The PDK used here is IHP SG13G2 with a modified .lib file: the timing, capacitance and power values were changed, while the .lef, .gds and wire RC files are unchanged. All results below are for the modified .lib, and differ from what the original PDK gives.

<file path="config.mk">
export PLATFORM = ihp-sg13g2
export DESIGN_NAME = match_scheduler
export DESIGN_NICKNAME = d
export VERILOG_FILES = /design/src/rtl/match_scheduler.sv
export SDC_FILE = /design/constraint.sdc
export NUM_CORES = 1
export LEC_CHECK = 0
export ABC_AREA = 1
export BUFFER_PORTS_ARGS = -buffer_cell sg13g2_buf_2
export CORE_MARGIN = 22
export CORE_UTILIZATION = 50
export CTS_CLUSTER_DIAMETER = 30
export CTS_CLUSTER_SIZE = 6
export DETAILED_ROUTE_END_ITERATION = 10
export LIB_FILES = /design/modified/sg13g2_stdcell_typ_1p20V_25C.lib
export PLACE_DENSITY = 0.77
export SLEW_MARGIN = 20
export SYNTH_ARGS = -nofsm -noshare
export SYNTH_HDL_FRONTEND = slang
export SYNTH_SLANG_ARGS = --single-unit
</file>
<file path="constraint.sdc">
create_clock -name clk -period 1.1 [get_ports clk]
set_clock_uncertainty 0.15 [all_clocks]
set_input_delay 0.275 -clock clk [delete_from_list [all_inputs] [get_ports clk]]
set_output_delay 0.275 -clock clk [all_outputs]
set_load 0.1 [all_outputs]
</file>
<file path="src/rtl/match_scheduler.sv">
// Match-level sequencer for the fightingGame core: gathers both players' actions each turn,
// strobes them into the core, scores rounds and stops once a player reaches ROUNDS_TO_WIN.
module match_scheduler #(
    parameter int ROUNDS_TO_WIN = 2,
    parameter int TURN_TIMEOUT  = 15
) (
    input  logic       clk,
    input  logic       resetGame,
    input  logic       p1Valid,
    input  logic [2:0] p1Action,
    output logic       p1Ready,
    input  logic       p2Valid,
    input  logic [2:0] p2Action,
    output logic       p2Ready,
    input  logic       firstWin,
    input  logic       secondWin,
    input  logic       newMatch,
    output logic [2:0] action1,
    output logic [2:0] action2,
    output logic       actionEnable,
    output logic       roundReset,
    output logic [1:0] p1Rounds,
    output logic [1:0] p2Rounds,
    output logic [7:0] turnCount,
    output logic       matchOver,
    output logic [1:0] matchWinner
);

    localparam logic [1:0] RTW      = ROUNDS_TO_WIN[1:0];
    localparam logic [7:0] TMO_LAST = 8'(TURN_TIMEOUT - 1);

    typedef enum logic [2:0] {
        ROUND_START,
        COLLECT,
        FIRE,
        SETTLE,
        CHECK,
        MATCH_OVER
    } state_t;

    state_t     state_q, state_d;
    logic       lat1_q, lat1_d, lat2_q, lat2_d;
    logic [2:0] act1_q, act1_d, act2_q, act2_d;
    logic [7:0] timer_q, timer_d;
    logic [7:0] turns_q, turns_d;
    logic [1:0] p1r_q, p1r_d, p2r_q, p2r_d;
    logic [1:0] winner_q, winner_d;
    logic       hs1, hs2, show;

    // Ready is decoded from registered state only, never from valid.
    assign p1Ready = (state_q == COLLECT) && !lat1_q;
    assign p2Ready = (state_q == COLLECT) && !lat2_q;
    assign hs1     = p1Valid && p1Ready;
    assign hs2     = p2Valid && p2Ready;

    // An unlatched player presents the no-op, so a timed-out turn needs no extra clearing.
    assign show         = state_q inside {FIRE, SETTLE, CHECK};
    assign action1      = (show && lat1_q) ? act1_q : 3'b000;
    assign action2      = (show && lat2_q) ? act2_q : 3'b000;
    assign actionEnable = (state_q == FIRE);
    // Masked by reset so the pulse appears only in the first cycle with reset released.
    assign roundReset   = (state_q == ROUND_START) && !resetGame;
    assign matchOver    = (state_q == MATCH_OVER);
    assign matchWinner  = winner_q;
    assign p1Rounds     = p1r_q;
    assign p2Rounds     = p2r_q;
    assign turnCount    = turns_q;

    always_comb begin
        state_d  = state_q;
        lat1_d   = lat1_q;
        lat2_d   = lat2_q;
        act1_d   = act1_q;
        act2_d   = act2_q;
        timer_d  = timer_q;
        turns_d  = turns_q;
        p1r_d    = p1r_q;
        p2r_d    = p2r_q;
        winner_d = winner_q;
        case (state_q)
            ROUND_START: begin
                lat1_d  = 1'b0;
                lat2_d  = 1'b0;
                timer_d = 8'd0;
                turns_d = 8'd0;
                state_d = COLLECT;
            end
            COLLECT: begin
                if (hs1) begin
                    lat1_d = 1'b1;
                    act1_d = p1Action;
                end
                if (hs2) begin
                    lat2_d = 1'b1;
                    act2_d = p2Action;
                end
                timer_d = timer_q + 8'd1;
                if ((lat1_d && lat2_d) || (timer_q == TMO_LAST)) state_d = FIRE;
            end
            FIRE:   state_d = SETTLE;
            SETTLE: state_d = CHECK;
            CHECK: begin
                if (firstWin && secondWin) begin
                    state_d = ROUND_START;
                end else if (firstWin) begin
                    p1r_d = p1r_q + 2'd1;
                    if (p1r_d == RTW) begin
                        winner_d = 2'b01;
                        state_d  = MATCH_OVER;
                    end else begin
                        state_d = ROUND_START;
                    end
                end else if (secondWin) begin
                    p2r_d = p2r_q + 2'd1;
                    if (p2r_d == RTW) begin
                        winner_d = 2'b10;
                        state_d  = MATCH_OVER;
                    end else begin
                        state_d = ROUND_START;
                    end
                end else begin
                    turns_d = (turns_q == 8'hFF) ? turns_q : turns_q + 8'd1;
                    lat1_d  = 1'b0;
                    lat2_d  = 1'b0;
                    timer_d = 8'd0;
                    state_d = COLLECT;
                end
            end
            MATCH_OVER: begin
                if (newMatch) begin
                    p1r_d    = 2'd0;
                    p2r_d    = 2'd0;
                    winner_d = 2'b00;
                    state_d  = ROUND_START;
                end
            end
            default: state_d = ROUND_START;
        endcase
    end

    always_ff @(posedge clk) begin
        if (resetGame) begin
            state_q  <= ROUND_START;
            lat1_q   <= 1'b0;
            lat2_q   <= 1'b0;
            act1_q   <= 3'b000;
            act2_q   <= 3'b000;
            timer_q  <= 8'd0;
            turns_q  <= 8'd0;
            p1r_q    <= 2'd0;
            p2r_q    <= 2'd0;
            winner_q <= 2'b00;
        end else begin
            state_q  <= state_d;
            lat1_q   <= lat1_d;
            lat2_q   <= lat2_d;
            act1_q   <= act1_d;
            act2_q   <= act2_d;
            timer_q  <= timer_d;
            turns_q  <= turns_d;
            p1r_q    <= p1r_d;
            p2r_q    <= p2r_d;
            winner_q <= winner_d;
        end
    end

endmodule

</file>
<file path="ihp-sg13g2_excerpts/config.mk">
# Excerpt of ihp-sg13g2/config.mk
# The design's config.mk overrides what is set with ?=.
export DONT_USE_CELLS += \
sg13g2_lgcp_1 \
sg13g2_sighold \
sg13g2_slgcp_1 \
sg13g2_dfrbp_2
export CORE_MARGIN ?= 17.5
export PLACE_DENSITY ?= 0.65
export MIN_ROUTING_LAYER    ?= Metal2
export MAX_ROUTING_LAYER    ?= Metal5
</file>
<file path="ihp-sg13g2_excerpts/tech.lef">
# Excerpt of ihp-sg13g2/lef/sg13g2_tech.lef
LAYER Metal1
  TYPE ROUTING ;
  DIRECTION HORIZONTAL ;
  PITCH 0.42 ;
  WIDTH 0.16 ;
END Metal1
LAYER Metal2
  TYPE ROUTING ;
  DIRECTION VERTICAL ;
  PITCH 0.48 ;
  WIDTH 0.20 ;
END Metal2
LAYER Metal3
  TYPE ROUTING ;
  DIRECTION HORIZONTAL ;
  PITCH 0.42 ;
  WIDTH 0.20 ;
END Metal3
LAYER Metal4
  TYPE ROUTING ;
  DIRECTION VERTICAL ;
  PITCH 0.48 ;
  WIDTH 0.20 ;
END Metal4
LAYER Metal5
  TYPE ROUTING ;
  DIRECTION HORIZONTAL ;
  PITCH 0.42 ;
  WIDTH 0.20 ;
END Metal5
# Excerpt of ihp-sg13g2/lef/sg13g2_stdcell.lef
SITE CoreSite
  CLASS CORE ;
  SIZE 0.48 BY 3.78 ;
END CoreSite
</file>
<file path="ihp-sg13g2_excerpts/setRC.tcl">
# Excerpt of ihp-sg13g2/setRC.tcl
# kohm/um and pF/um, for estimates until the routed wires are extracted.
set_layer_rc -layer Metal2 -resistance 2.53519E-03 -capacitance 1.69121E-04
set_layer_rc -layer Metal3 -resistance 1.54329E-03 -capacitance 1.82832E-04
set_layer_rc -layer Metal4 -resistance 6.31424E-04 -capacitance 1.66454E-04
set_layer_rc -layer Metal5 -resistance 6.84051E-04 -capacitance 8.57431E-05
set_wire_rc -signal -resistance 2.07259E-03 -capacitance 1.73072E-04
set_wire_rc -clock -resistance 2.48603E-03 -capacitance 1.44812E-04
</file>
<file path="ihp-sg13g2_excerpts/modified/cells.lib">
/* modified .lib: these are not the original PDK's values */
/* Excerpt of the modified library that the flow read. It holds, for a selection of cell families,
   the type with the most instances after synthesis of run 1. Some cells of the worst setup path
   after synthesis of run 1 are included. Delay tables are given for some arcs of that path, cut to
   the rows and columns near its slews and loads. Further tables are examples, with their first few
   index points only. Other cells, attributes and tables are omitted. */
/* /design/modified/sg13g2_stdcell_typ_1p20V_25C.lib (modified) */
library (sg13g2_stdcell_typ_1p20V_25C) {
  delay_model : table_lookup;
  capacitive_load_unit (1,pf);
  leakage_power_unit : "1pW";
  time_unit : "1ns";
  voltage_unit : "1V";
  nom_voltage : 1.2;
  power_lut_template (POWER_7x7ds1) {
    variable_1 : input_transition_time;
    variable_2 : total_output_net_capacitance;
  }
  lu_table_template (TIMING_DELAY_7x7ds1) {
    variable_1 : input_net_transition;
    variable_2 : total_output_net_capacitance;
  }
  power_lut_template (passive_POWER_7x1ds1) {
    variable_1 : input_transition_time;
  }
  cell (sg13g2_a21oi_1) {
    area : 9.072;
    cell_leakage_power : 68.6862;
    pin (Y) {
      direction : "output";
      function : "!((A1*A2)+B1)";
      max_capacitance : 0.3;
      timing () {
        related_pin : "A1";
        timing_sense : negative_unate;
        timing_type : combinational;
        cell_rise (TIMING_DELAY_7x7ds1) {
          index_1 ("0.0186, 0.0966, 0.174");
          index_2 ("0.001, 0.0234");
          values ( \
            "0.0455029, 0.173342", \
            "0.0704684, 0.204827", \
            "0.0841345, 0.231298" \
          );
        }
      }
    }
    pin (A1) {
      direction : "input";
      capacitance : 0.00235086;
    }
    pin (A2) {
      direction : "input";
      capacitance : 0.0023786;
    }
    pin (B1) {
      direction : "input";
      capacitance : 0.00224507;
    }
  }
  cell (sg13g2_and2_1) {
    area : 9.072;
    cell_leakage_power : 88.0704;
    pin (X) {
      direction : "output";
      function : "(A*B)";
      max_capacitance : 0.3;
      timing () {
        related_pin : "A";
        timing_sense : positive_unate;
        timing_type : combinational;
        cell_rise (TIMING_DELAY_7x7ds1) {
          index_1 ("0.0186, 0.0966, 0.174");
          index_2 ("0.001, 0.0234");
          values ( \
            "0.10475, 0.21343", \
            "0.15561, 0.265827", \
            "0.188985, 0.300508" \
          );
        }
      }
    }
    pin (A) {
      direction : "input";
      capacitance : 0.00205947;
    }
    pin (B) {
      direction : "input";
      capacitance : 0.00205426;
    }
  }
  cell (sg13g2_buf_1) {
    area : 7.2576;
    cell_leakage_power : 137.896;
    pin (X) {
      direction : "output";
      function : "A";
      max_capacitance : 0.3;
      timing () {
        related_pin : "A";
        timing_sense : positive_unate;
        timing_type : combinational;
        cell_rise (TIMING_DELAY_7x7ds1) {
          index_1 ("0.0186, 0.0966, 0.174");
          index_2 ("0.001, 0.0234, 0.039");
          values ( \
            "0.0432398, 0.100324, 0.138235", \
            "0.0721876, 0.129828, 0.167801", \
            "0.0902956, 0.148578, 0.186478" \
          );
        }
      }
    }
    pin (A) {
      direction : "input";
      capacitance : 0.00167491;
    }
  }
  cell (sg13g2_dfrbpq_1) {
    area : 48.9888;
    cell_leakage_power : 454.359;
    pin (Q) {
      direction : "output";
      function : "IQ";
      max_capacitance : 0.3;
      timing () {
        related_pin : "CLK";
        timing_sense : non_unate;
        timing_type : rising_edge;
        cell_rise (TIMING_DELAY_7x7ds1) {
          index_1 ("0.0186, 0.0966");
          index_2 ("0.001, 0.0234");
          values ( \
            "0.129739, 0.183891", \
            "0.160923, 0.215553" \
          );
        }
      }
    }
    pin (CLK) {
      direction : "input";
      capacitance : 0.00204956;
      internal_power () {
        rise_power (passive_POWER_7x1ds1) {
          index_1 ("0.0186, 0.0966, 0.174");
          values ( \
            "0.0118201, 0.0114067, 0.011435" \
          );
        }
      }
    }
    pin (D) {
      direction : "input";
      capacitance : 0.00105052;
    }
    pin (RESET_B) {
      direction : "input";
      capacitance : 0.00376413;
    }
    ff (IQ,IQN) {
      clear : "RESET_B'";
      clocked_on : "CLK";
      next_state : "D";
    }
  }
  cell (sg13g2_inv_1) {
    area : 5.4432;
    cell_leakage_power : 54.1828;
    pin (Y) {
      direction : "output";
      function : "!(A)";
      max_capacitance : 0.3;
      timing () {
        related_pin : "A";
        timing_sense : negative_unate;
        timing_type : combinational;
        cell_fall (TIMING_DELAY_7x7ds1) {
          index_1 ("0.0186, 0.0966, 0.174");
          index_2 ("0.001, 0.0234, 0.039");
          values ( \
            "0.0274396, 0.0995645, 0.147119", \
            "0.0547642, 0.162633, 0.214565", \
            "0.0695614, 0.209615, 0.270717" \
          );
        }
      }
      internal_power () {
        related_pin : "A";
        rise_power (POWER_7x7ds1) {
          index_1 ("0.0186, 0.0966");
          index_2 ("0.001, 0.0234, 0.039");
          values ( \
            "0.00138172, 0.0017768, 0.00177137", \
            "0.00138131, 0.00155687, 0.00162663" \
          );
        }
      }
    }
    pin (A) {
      direction : "input";
      capacitance : 0.00194987;
    }
  }
  cell (sg13g2_nand2_1) {
    area : 7.2576;
    cell_leakage_power : 64.184;
    pin (Y) {
      direction : "output";
      function : "!(A*B)";
      max_capacitance : 0.3;
      timing () {
        related_pin : "A";
        timing_sense : negative_unate;
        timing_type : combinational;
        cell_rise (TIMING_DELAY_7x7ds1) {
          index_1 ("0.0186, 0.0966, 0.174");
          index_2 ("0.001, 0.0234");
          values ( \
            "0.0345314, 0.132028", \
            "0.0664325, 0.19686", \
            "0.0823525, 0.248228" \
          );
        }
      }
    }
    pin (A) {
      direction : "input";
      capacitance : 0.00202015;
    }
    pin (B) {
      direction : "input";
      capacitance : 0.00208468;
    }
  }
  cell (sg13g2_nor2_1) {
    area : 7.2576;
    cell_leakage_power : 64.6803;
    pin (Y) {
      direction : "output";
      function : "!(A+B)";
      max_capacitance : 0.3;
      timing () {
        related_pin : "A";
        timing_sense : negative_unate;
        timing_type : combinational;
        cell_fall (TIMING_DELAY_7x7ds1) {
          index_1 ("0.6408, 1.263");
          index_2 ("0.001, 0.0234, 0.039");
          values ( \
            "0.10709, 0.273148, 0.343823", \
            "0.139708, 0.376161, 0.476781" \
          );
        }
      }
      internal_power () {
        related_pin : "B";
        rise_power (POWER_7x7ds1) {
          index_1 ("0.0186, 0.0966");
          index_2 ("0.001, 0.0234");
          values ( \
            "0.00261938, 0.0031093", \
            "0.00252156, 0.00281228" \
          );
        }
      }
    }
    pin (A) {
      direction : "input";
      capacitance : 0.00200685;
    }
    pin (B) {
      direction : "input";
      capacitance : 0.00192658;
    }
  }
  cell (sg13g2_nor3_1) {
    area : 9.072;
    pin (Y) {
      direction : "output";
      function : "!(A+B+C)";
      max_capacitance : 0.3;
      timing () {
        related_pin : "C";
        timing_sense : negative_unate;
        timing_type : combinational;
        cell_rise (TIMING_DELAY_7x7ds1) {
          index_1 ("0.0186, 0.0966");
          index_2 ("0.0648, 0.108");
          values ( \
            "0.580992, 0.935674", \
            "0.60973, 0.965775" \
          );
        }
      }
    }
    pin (A) {
      direction : "input";
      capacitance : 0.00198725;
    }
    pin (B) {
      direction : "input";
      capacitance : 0.00199469;
    }
    pin (C) {
      direction : "input";
      capacitance : 0.00191318;
    }
  }
  cell (sg13g2_nor4_1) {
    area : 10.8864;
    pin (Y) {
      direction : "output";
      function : "!(A+B+C+D)";
      max_capacitance : 0.3;
      timing () {
        related_pin : "C";
        timing_sense : negative_unate;
        timing_type : combinational;
        cell_rise (TIMING_DELAY_7x7ds1) {
          index_1 ("0.0966, 0.174");
          index_2 ("0.001, 0.0234");
          values ( \
            "0.114272, 0.366964", \
            "0.130234, 0.389976" \
          );
        }
      }
    }
    pin (A) {
      direction : "input";
      capacitance : 0.00197125;
    }
    pin (B) {
      direction : "input";
      capacitance : 0.00198198;
    }
    pin (C) {
      direction : "input";
      capacitance : 0.00196174;
    }
    pin (D) {
      direction : "input";
      capacitance : 0.00186951;
    }
  }
  cell (sg13g2_o21ai_1) {
    area : 9.072;
    cell_leakage_power : 101.312;
    pin (Y) {
      direction : "output";
      function : "!((A1+A2)*B1)";
      max_capacitance : 0.3;
      timing () {
        related_pin : "A1";
        timing_sense : negative_unate;
        timing_type : combinational;
        cell_rise (TIMING_DELAY_7x7ds1) {
          index_1 ("0.0186, 0.0966, 0.174");
          index_2 ("0.001, 0.0234, 0.039");
          values ( \
            "0.0755309, 0.252699, 0.374012", \
            "0.107744, 0.289316, 0.410949", \
            "0.128689, 0.320654, 0.442733" \
          );
        }
      }
    }
    pin (A1) {
      direction : "input";
      capacitance : 0.00296696;
    }
    pin (A2) {
      direction : "input";
      capacitance : 0.00293973;
    }
    pin (B1) {
      direction : "input";
      capacitance : 0.00282447;
    }
  }
  cell (sg13g2_or3_1) {
    area : 12.7008;
    cell_leakage_power : 90.223;
    pin (X) {
      direction : "output";
      function : "(A+B+C)";
      max_capacitance : 0.3;
      timing () {
        related_pin : "A";
        timing_sense : positive_unate;
        timing_type : combinational;
        cell_rise (TIMING_DELAY_7x7ds1) {
          index_1 ("0.0186, 0.0966");
          index_2 ("0.001, 0.0234");
          values ( \
            "0.0548729, 0.112367", \
            "0.0896257, 0.147455" \
          );
        }
      }
    }
    pin (A) {
      direction : "input";
      capacitance : 0.00225698;
    }
    pin (B) {
      direction : "input";
      capacitance : 0.00219904;
    }
    pin (C) {
      direction : "input";
      capacitance : 0.00209068;
    }
  }
  cell (sg13g2_tiehi) {
    area : 7.2576;
    cell_leakage_power : 44.1302;
    pin (L_HI) {
      direction : "output";
      function : "1";
    }
  }
  cell (sg13g2_xnor2_1) {
    area : 14.5152;
    cell_leakage_power : 114.913;
    pin (Y) {
      direction : "output";
      function : "!(A^B)";
      max_capacitance : 0.3;
      timing () {
        related_pin : "A";
        timing_sense : non_unate;
        timing_type : combinational;
        cell_rise (TIMING_DELAY_7x7ds1) {
          index_1 ("0.0186, 0.0966, 0.174");
          index_2 ("0.001, 0.0234");
          values ( \
            "0.0652753, 0.223698", \
            "0.0983254, 0.2623", \
            "0.118857, 0.29564" \
          );
        }
      }
    }
    pin (A) {
      direction : "input";
      capacitance : 0.00404769;
    }
    pin (B) {
      direction : "input";
      capacitance : 0.00366358;
    }
  }
}
</file>
# results with the modified .lib
* After elaboration in Yosys (flattened, before gate mapping)
Cells that the tools add are included.
Widths: inputs -> output; s select.
** Word-level totals
- Memories kept :: 0
- Register bits :: 33
- Output and inout bits :: 25
- Bits in read-only memories :: 0
- RAM bits :: 0
- Bits of input ports :: 13
- Bits in latches :: 0
** Cells by class
- Add/sub/neg operators :: 4
- $mul :: 0
- Reductions and logical operators :: 26
- Equality and inequality tests :: 20
- Bitwise gates (word level) :: 0
- Order comparisons :: 0
- Mux-type cells :: 42
- Div/mod/pow operators :: 0
- Shift-type cells :: 0
** Operators by type and width (number)
- $mux 8 :: 7
- $mux 3 :: 9
- $pmux 8 s3 :: 1
- $mux 2 :: 11
- $pmux 3 s6 :: 1
- $add 8x1->8 const B :: 2
- $pmux 8 s2 :: 1
- $ne 2x2->1 const B :: 7
- $pmux 2 s2 :: 3
- $reduce_and 5->1 :: 2
- $logic_and 1x1->1 :: 9
- $eq 8x4->1 const B :: 1
- $eq 8x8->1 const B :: 1
- $reduce_and 4->1 :: 2
- $mux 1 :: 7
- $eq 3x2->1 const B :: 2
- $eq 3x3->1 const B :: 2
- $ne 3x2->1 const B :: 2
- $pmux 1 s3 :: 2
- $reduce_and 2->1 :: 3
- $reduce_and 6->1 :: 1
- $reduce_bool 3->1 :: 2
- $add 2x1->2 const B :: 2
- $eq 2x2->1 const B :: 2
- 7 further kinds :: 10

* Depth between registers and ports, before layout
Gate-level depths: netlist of run 1.
- Word-level depth :: 9
- Mapped depth :: 12
- Depth with buffers taken out :: 12

* Worst setup path before layout of run 1
OpenSTA, ideal clock, no wires.
- Path kind :: register -> register
- From :: reg state_q[1]
- To :: reg state_q[1]
- Buffers on the path :: 0
- Arrival :: 1.373 ns
- Library setup time :: 0.114 ns
- Stages on the path, launching flop included :: 5
- Setup slack :: -0.537 ns
- Required time :: 0.836 ns
- Cell sequence :: dfrbpq_1 > inv_1 > nor3_1 > nor2_1 > nor4_1
** RTL lines
- from (decl) :: line 41 : state_t state_q, state_d;
- from (signal assigned) :: line 154 : state_q <= state_d;
- $eq 3x2->1
- named net actionEnable :: line 20 : output logic actionEnable,
- $pmux 3 s6 :: line 80 : case (state_q)
The timed path passes the listed nets, and every way through them passes these cells. The select of a mux whose other input is x is not followed.
A chain may end at the register's enable or synchronous reset.

* Worst setup path after layout of run 1
- From :: reg state_q[0]
- To :: reg timer_q[6]
** On the way
- Longest elaborated chain between the ends :: 3
** Ends and longest elaborated chain
- $eq 3x3->1, or another cell as far along :: line 80
- $ne 2x2->1 (no line) or $reduce_bool 3->1 (tied branches)
- $reduce_and 4->1 (no line)
- to (signal assigned) :: line 159 : timer_q <= timer_d;
- to (decl) :: line 44 : logic [7:0] timer_q, timer_d;
Parallel ways exist; a longest one is shown, timed or not.

* Use of the excerpt's cells after synthesis of run 1
** Instances and area
- nor2_1 :: number 62, area of all instances 450.0 um2
- nor3_1 :: number 35, area of all instances 317.5 um2
- dfrbpq_1 :: number 33, area of all instances 1616.6 um2
- inv_1 :: number 31, area of all instances 168.7 um2
- a21oi_1 :: number 17, area of all instances 154.2 um2
- nand2_1 :: number 11, area of all instances 79.8 um2
- nor4_1 :: number 3, area of all instances 32.7 um2
- buf_1 :: number 3, area of all instances 21.8 um2
- xnor2_1 :: number 1, area of all instances 14.5 um2
- or3_1 :: number 1, area of all instances 12.7 um2
- and2_1 :: number 1, area of all instances 9.1 um2
- o21ai_1 :: number 1, area of all instances 9.1 um2
- tiehi :: number 1, area of all instances 7.3 um2
- types not in the excerpt (13) :: number 50, area of all instances 533.3 um2
- total :: number 250, area of all instances 3427.3 um2

* Cell delays on the worst setup path before layout of run 1
OpenSTA, ideal clock, no wires.
** Launch
- Path kind :: register -> register
- Launch clock arrival :: 0.0000 ns
** Arc by arc
- dfrbpq_1 :: timing arc CLK to Q, transitions rise to rise, input transition 0.0000 ns, load 0.0156 pF, cell delay 0.1576 ns, output arrival 0.1576 ns
- inv_1 :: timing arc A to Y, transitions rise to fall, input transition 0.0608 ns, load 0.0037 pF, cell delay 0.0534 ns, output arrival 0.2110 ns
- nor3_1 :: timing arc C to Y, transitions fall to rise, input transition 0.0361 ns, load 0.1020 pF, cell delay 0.8930 ns, output arrival 1.1040 ns
- nor2_1 :: timing arc A to Y, transitions rise to fall, input transition 1.1941 ns, load 0.0020 pF, cell delay 0.1458 ns, output arrival 1.2498 ns
- nor4_1 :: timing arc C to Y, transitions fall to rise, input transition 0.1369 ns, load 0.0010 pF, cell delay 0.1231 ns, output arrival 1.3729 ns
** At the end point
- Arrival :: 1.3729 ns
- Required time :: 0.8357 ns
- Setup slack :: -0.5371 ns

# results with the modified .lib
==> impl_metrics.tcl, run 1 <==
set metrics [dict create \
    nets 432 \
    tightest_slew_ns 0.1958 \
    gr-total-overflow 0 \
    clk_latency_ns 0.19 \
    firstDrtPassIters 4 \
    critPathLaunchType "register" \
    holdBufCountCts 0 \
    timing.final.crit_period_ns 1.352 \
    critPathArrivalTime_ns 1.27 \
    cp-end-kind "register" \
    fin_util_pct 84.39 \
    vias 2476 \
    viasPerCell 5.840 \
    numPortBuffers 37 \
    maxSlewViolCount 0 \
    finalHoldViolCount 0 \
    routed_wl_um 10530 \
    dp_hpwl_um 5343 \
    wl_metal4_um 1227 \
    std_cell_rows 21 \
    power_density_nw_per_um2 569.0 \
    status "finished, violations left" \
    required_ns 1.02 \
    htreeDepth 3 \
    combPwrFrac_pct 22.2 \
    die_width_um 126.8 \
    clockBufferDepth 2 \
    worstRegToRegCells 13 \
    sw_frac_of_total_pct 22.78 \
    drv_fanout 0 \
    layout_commonest_cell "buf_1" \
    start_util_pct 52.30 \
    antenna_cells 0 \
    period_share_pct 122.9 \
    synth_cells 250 \
    pwr-share-seq_pct 58.7 \
    final_cell_mix "68 x buf_1, 44 x buf_2, 42 x nor2_1" \
    drtIter0Drc 290 \
    wire_per_inst_um 24.84 \
    worst_ir_drop_vdd_mv 7.006 \
    hp-class "input pin to register" \
    worst_slack_ns -0.2517 \
    p_leak_nw 104.1 \
    gp_congestion 0.5000 \
    wl_metal3_um 3731 \
    taps 0 \
    yosys_most_used_dff "dfrbpq_1" \
    rsz0062_at_grt "true" \
    fp.dieH_um 126.8 \
    seq_area_frac_synth_pct 47.17 \
    tns_ns -6.461 \
    cap_violations 0 \
    drc 0 \
    cts_sinks 33 \
    postRouteAntennaNets 0 \
    core_area_sq_um 6554 \
    drt-metal2-wl_um 5575 \
    p_sw_uw 716.9 \
    io_pins 38 \
    die_area_sq_um 16080 \
    synth_cell_type_count 26 \
    grt_pass1_vias 2114 \
    internal_power_mw 2.430 \
    clkTransAtPathRegs_ns 0.04 \
    worstSetupPathType "register to register" \
    cts_root_buffer "buf_4" \
    hold_depth 3 \
    grt_first_pass_wirelength_um 12850 \
    violations "negative setup slack" \
    areaGrowthSynthToFinish_pct 61.36 \
    cts_buffers 9 \
    netlist_area_sq_um 3427 \
    clockPowerShare_pct 19.1 \
    fmax_ghz 0.7398 \
    setup_viol 44 \
    grt_use_total_pct 7.166 \
    syn_area_per_cell_sq_um 13.71 \
    crit_fanout 4 \
    maxSlewHeadroom_pct 92.19 \
    synth-seq-cells 33 \
    yosys_warnings 1 \
    cts_tree "done" \
    grt_max_degree 9 \
    drive_above_1_share_pct 41.75 \
    antenna_found_initial 0 \
]
==> per-stage QoR <==
step / total power, mW / setup slack [ns] / instances / hold slack (ns) / cell area [sq um]
floorplan: 2.201 / -0.4394 / 282 / 0.06240 / 3834
global placement: 2.306 / -0.05046 / 367 / 0.07988 / 4433
detailed placement: 2.313 / -0.08559 / 367 / 0.09049 / 4433
CTS: 2.999 / -0.1502 / 408 / 0.09260 / 5178
global route: 3.244 / -0.3050 / 424 / 0.08662 / 5530
finish: 3.147 / -0.2517 / 424 / 0.09907 / 5530
==> per-layer routing <==
layer / GRT usage [%] / share of wire (%) / vias up
Metal2: 20.12 / 53 / 1148
Metal3: 9.680 / 35 / 187
Metal4: 0.2671 / 12 / 0
Metal5: 0 / 0 / -
Metal1: - / - / 1141
==> cells in the mapped netlist (3+ instances only) <==
library cell / n / area (sq um)
a21oi_1: 17 / 154.2
nor4_1: 3 / 32.66
inv_1: 31 / 168.7
buf_1: 3 / 21.77
a22oi_1: 3 / 32.55
nand3_1: 5 / 45.36
inv_2: 5 / 36.29
dfrbpq_1: 33 / 1617
nor2b_1: 21 / 190.5
nand2_1: 11 / 79.83
nor3_1: 35 / 317.5
nor2_2: 4 / 43.55
nor2_1: 62 / 450.0
==> registers in the layout, summed over array words and instances (netlist names) <==
register / flops
matchWinner: 2
turnCount: 8
act1_q: 3
lat1_q: 1
timer_q: 8
act2_q: 3
state_q: 3
lat2_q: 1
p2Rounds: 2
p1Rounds: 2
==> what timing repair did <==
| action | CTS | global route |
|---|---|---|
| setup buffers | 30 | 24 |
| setup endpoints to repair | 35 | 45 |
| gates resized for setup | 65 | 55 |
| endpoints found under the hold margin | 0 | 0 |
| pin swaps | 14 | 16 |
==> power by group through the flow <==
stage / registers [mW] / logic (mW) / clock network (mW)
after detailed placement: 1.86 / 0.453 / 0
after global placement: 1.86 / 0.448 / 0
final: 1.85 / 0.699 / 0.602
after floorplan: 1.92 / 0.282 / 0
after CTS: 1.84 / 0.577 / 0.578
after global routing: 1.85 / 0.740 / 0.657
==> critical path: stages (launching register included) <==
cell	delay (ns)
dfrbpq_2	0.16
buf_2	0.07
inv_4	0.04
nor3_2	0.14
inv_4	0.08
buf_2	0.08
buf_8	0.06
a21oi_2	0.08
inv_4	0.06
nor2_2	0.08
inv_2	0.07
nor2_2	0.06
nor2_1	0.04
nor3_1	0.06
==> final timing paths <==
path	start	endpoint	slack, ns
worst max-delay path	state_q[0]	timer_q[6]	-0.25
worst min-delay path	p2Action[1]	act2_q[1]	0.1
worst max register to register	state_q[0]	timer_q[6]	-0.25
worst min register to register	timer_q[2]	timer_q[2]	0.1
==> final cells by class <==
cell class / instances / area (sq um)
multi-input cells: 175 / 1905
flip-flops and latches: 33 / 1631
repair buffers: 130 / 1321
fillers: 226 / 1023
inverters: 37 / 264.9
tie cells: 33 / 239.5
clock buffers: 9 / 130.6
clock inverters: 7 / 38.10
==> logic make-up (layout without fill, tap and decap cells) <==
kind of cell	Yosys count	after routing	synth area share (%)
AND/OR/NAND/NOR	149	149	37.16
buffers and inverters	41	183	7.623
flip-flops	33	33	47.17
AO/OA/AOI/OAI	25	25	7.408
other	1	33	0.2118
XOR/XNOR	1	1	0.4235
No activity file was read; power rests on OpenSTA's default activity.
==> run 2, diff against run 1 <==
- ABC_AREA: 1 -> not set
# results with the modified .lib
==> run 2 against run 1 <==
Against the previous run: the flow still finishes with violations (negative setup slack); die area down 0.35%; sequential power shrank 2%; combinational power down 23%; power shrank 7.2%; register-to-register slack got worse by 0.02 ns.
==> impl_metrics.tcl, run 2 <==
set metrics [dict create \
    status "finished, violations left" \
    violations "negative setup slack" \
    nFillCells 277 \
    start_util_pct 52.33 \
    fmax_ghz 0.7031 \
    synth_cell_type_count 28 \
    gp_congestion 0.5215 \
    tightest_slew_ns 0.1887 \
    place_inst 347 \
    maxSlewHeadroom_pct 92.47 \
    power_density_nw_per_um2 565.8 \
    critPathTopFamily "simple AND/OR/NAND/NOR gates" \
    timing.final.crit_period_ns 1.422 \
    drc 0 \
    combPwrFrac_pct 18.4 \
    netlist_area_sq_um 3409 \
    htreeDepth 3 \
    clkTransAtPathRegs_ns 0.03 \
    maxSlewViolCount 0 \
    final_cell_mix "57 x buf_1, 42 x buf_2, 33 x tiehi" \
    core_area_sq_um 6516 \
    p_leak_nw 109.4 \
    crit_path_cell_trace "nor2_2, nand2_2, nand2_2, and2_1, and2_2, buf_8" \
    yosysTopAreaCell "dfrbpq_1" \
    grt_use_total_pct 6.865 \
    cts_tree "done" \
    clk_latency_ns 0.18 \
    worst_ir_drop_vdd_mv 10.24 \
    synth.top_cell.area_share_pct 47.42 \
    cp-end-kind "primary output" \
    seq_area_frac_synth_pct 47.42 \
    period_share_pct 129.3 \
    antenna_found_initial 0 \
    yosys_warnings 1 \
    areaGrowthSynthToFinish_pct 51.36 \
    gr-total-overflow 0 \
    worst-path-buf-inv 1 \
    drtIter0Drc 85 \
    nets 388 \
    die_width_um 126.6 \
    required_ns 0.67 \
    pwr-share-seq_pct 62.1 \
    holdBufCountCts 0 \
    critPathArrivalTime_ns 1.00 \
    std_cell_rows 21 \
    sw_frac_of_total_pct 19.41 \
    rsz0062_at_grt "true" \
    internal_power_mw 2.353 \
    grt_pass1_vias 2094 \
    routed_wl_um 7628 \
    p_sw_uw 566.7 \
    antenna_cells 0 \
    syn_area_per_cell_sq_um 15.15 \
    synth-seq-cells 33 \
    synthTopCellsByCount "33 x dfrbpq_1, 24 x a21oi_1, 21 x nor2_1" \
    taps 0 \
    numPortBuffers 37 \
    grt_max_degree 9 \
    fin_cells 380 \
    grt_first_pass_wirelength_um 12280 \
    wire_per_inst_um 20.07 \
    vias 2008 \
    synth_most_common_cell "dfrbpq_1" \
    viasPerCell 5.284 \
    fp.dieH_um 126.6 \
    clockBufferDepth 2 \
    cts_root_buffer "buf_4" \
    postRouteAntennaNets 0 \
    fin_util_pct 79.20 \
    cap_violations 0 \
    finalHoldViolCount 0 \
    die_area_sq_um 16020 \
    drive_above_1_share_pct 33.16 \
    crit_fanout 3 \
    worstSetupPathType "register to primary output" \
    synth_cells 225 \
    cp_slowest_cell "and2_2" \
    drv_fanout 0 \
    hp-class "input pin to register" \
    fin_area_sq_um 5160 \
    dp_hpwl_um 5495 \
    io_pins 38 \
    yosys_most_used_dff "dfrbpq_1" \
    cts_sinks 33 \
    cp_common_cell "nand2_2" \
    synth_area_leaders "dfrbpq_1 47%, a21oi_1 6.4%, nor2_1 4.5%" \
    setup_viol 38 \
    post_dp_cell_area_sq_um 4422 \
    worst_slack_ns -0.3224 \
    cpPeakStageDelay_ns 0.19 \
    critPathLaunchType "register" \
    clockPowerShare_pct 19.5 \
    tns_ns -5.904 \
    pre_cts_ws_ns -0.4259 \
    cts_buffers 9 \
    firstDrtPassIters 4 \
    r2r_setup_slack_ns -0.27 \
    layout_commonest_cell "buf_1" \
]
run 2: per-stage QoR:
| stage | total power, mW | hold slack (ns) |
|---|---|---|
| after detailed placement | 2.234 | 0.1177 |
| after global placement | 2.226 | 0.1143 |
| after CTS | 2.913 | 0.1048 |
| after global routing | 3.013 | 0.1032 |
| after floorplan | 2.144 | 0.07934 |
| final | 2.919 | 0.1152 |
run 2: area by class of cell:
type	instances	area (sq um)	share of cell area, %
inverter	6	34.47	0.6681
timing repair buffer	117	1223	23.70
clock buffer	9	130.6	2.532
tie	33	239.5	4.641
sequential	33	1638	31.75
clock inverter	7	38.10	0.7384
multi-input combinational	175	1856	35.97
run 2: repair_timing:
| item | CTS | global route |
|---|---|---|
| setup buffers | 42 | 7 |
| setup endpoints to repair | 35 | 47 |
| pin swaps | 38 | 16 |
| cloned | 0 | 0 |
| resized for setup | 61 | 23 |
run 2: cells by family after synthesis:
logic type             count (synthesis)  share of synthesized area (%)
multiplexers                           3                          1.597
XOR/XNOR                               6                          2.555
AO/OA/AOI/OAI                         45                          12.71
flip-flops                            33                          47.42
buffers and inverters                 16                          3.566
other                                  1                         0.2129
AND/OR/NAND/NOR                      121                          31.93
run 2: routing by layer:
layer   up-vias  GRT usage, %  routed length [um]
Metal4        0       0.08902                 319
Metal1     1075             -                   -
Metal5        -             0                   0
Metal3       52         9.904                3074
Metal2      881         18.61                4234
run 2: power by group through the flow:
stage / logic [mW] / clock network [mW] / registers (mW)
2_1_floorplan: 0.306 / 0 / 1.84
3_3_place_gp: 0.400 / 0 / 1.83
3_5_place_dp: 0.407 / 0 / 1.83
4_1_cts: 0.519 / 0.582 / 1.81
5_1_grt: 0.577 / 0.623 / 1.81
6_report: 0.538 / 0.570 / 1.81
run 2: worst register-to-register path: stages, from the launching register on:
cell and delay, ns:
dfrbpq_2 0.15, and2_1 0.15, and4_1 0.24, and4_1 0.26, mux2_1 0.26, a21oi_2 0.06
run 2: worst paths after layout:
path                   from             end  cells after the start
max reg2reg    turnCount[1]    turnCount[6]                      5
min reg2reg  matchWinner[1]  matchWinner[1]                      2
max              state_q[0]      action2[2]                      6
min             p2Action[0]       act2_q[0]                      3
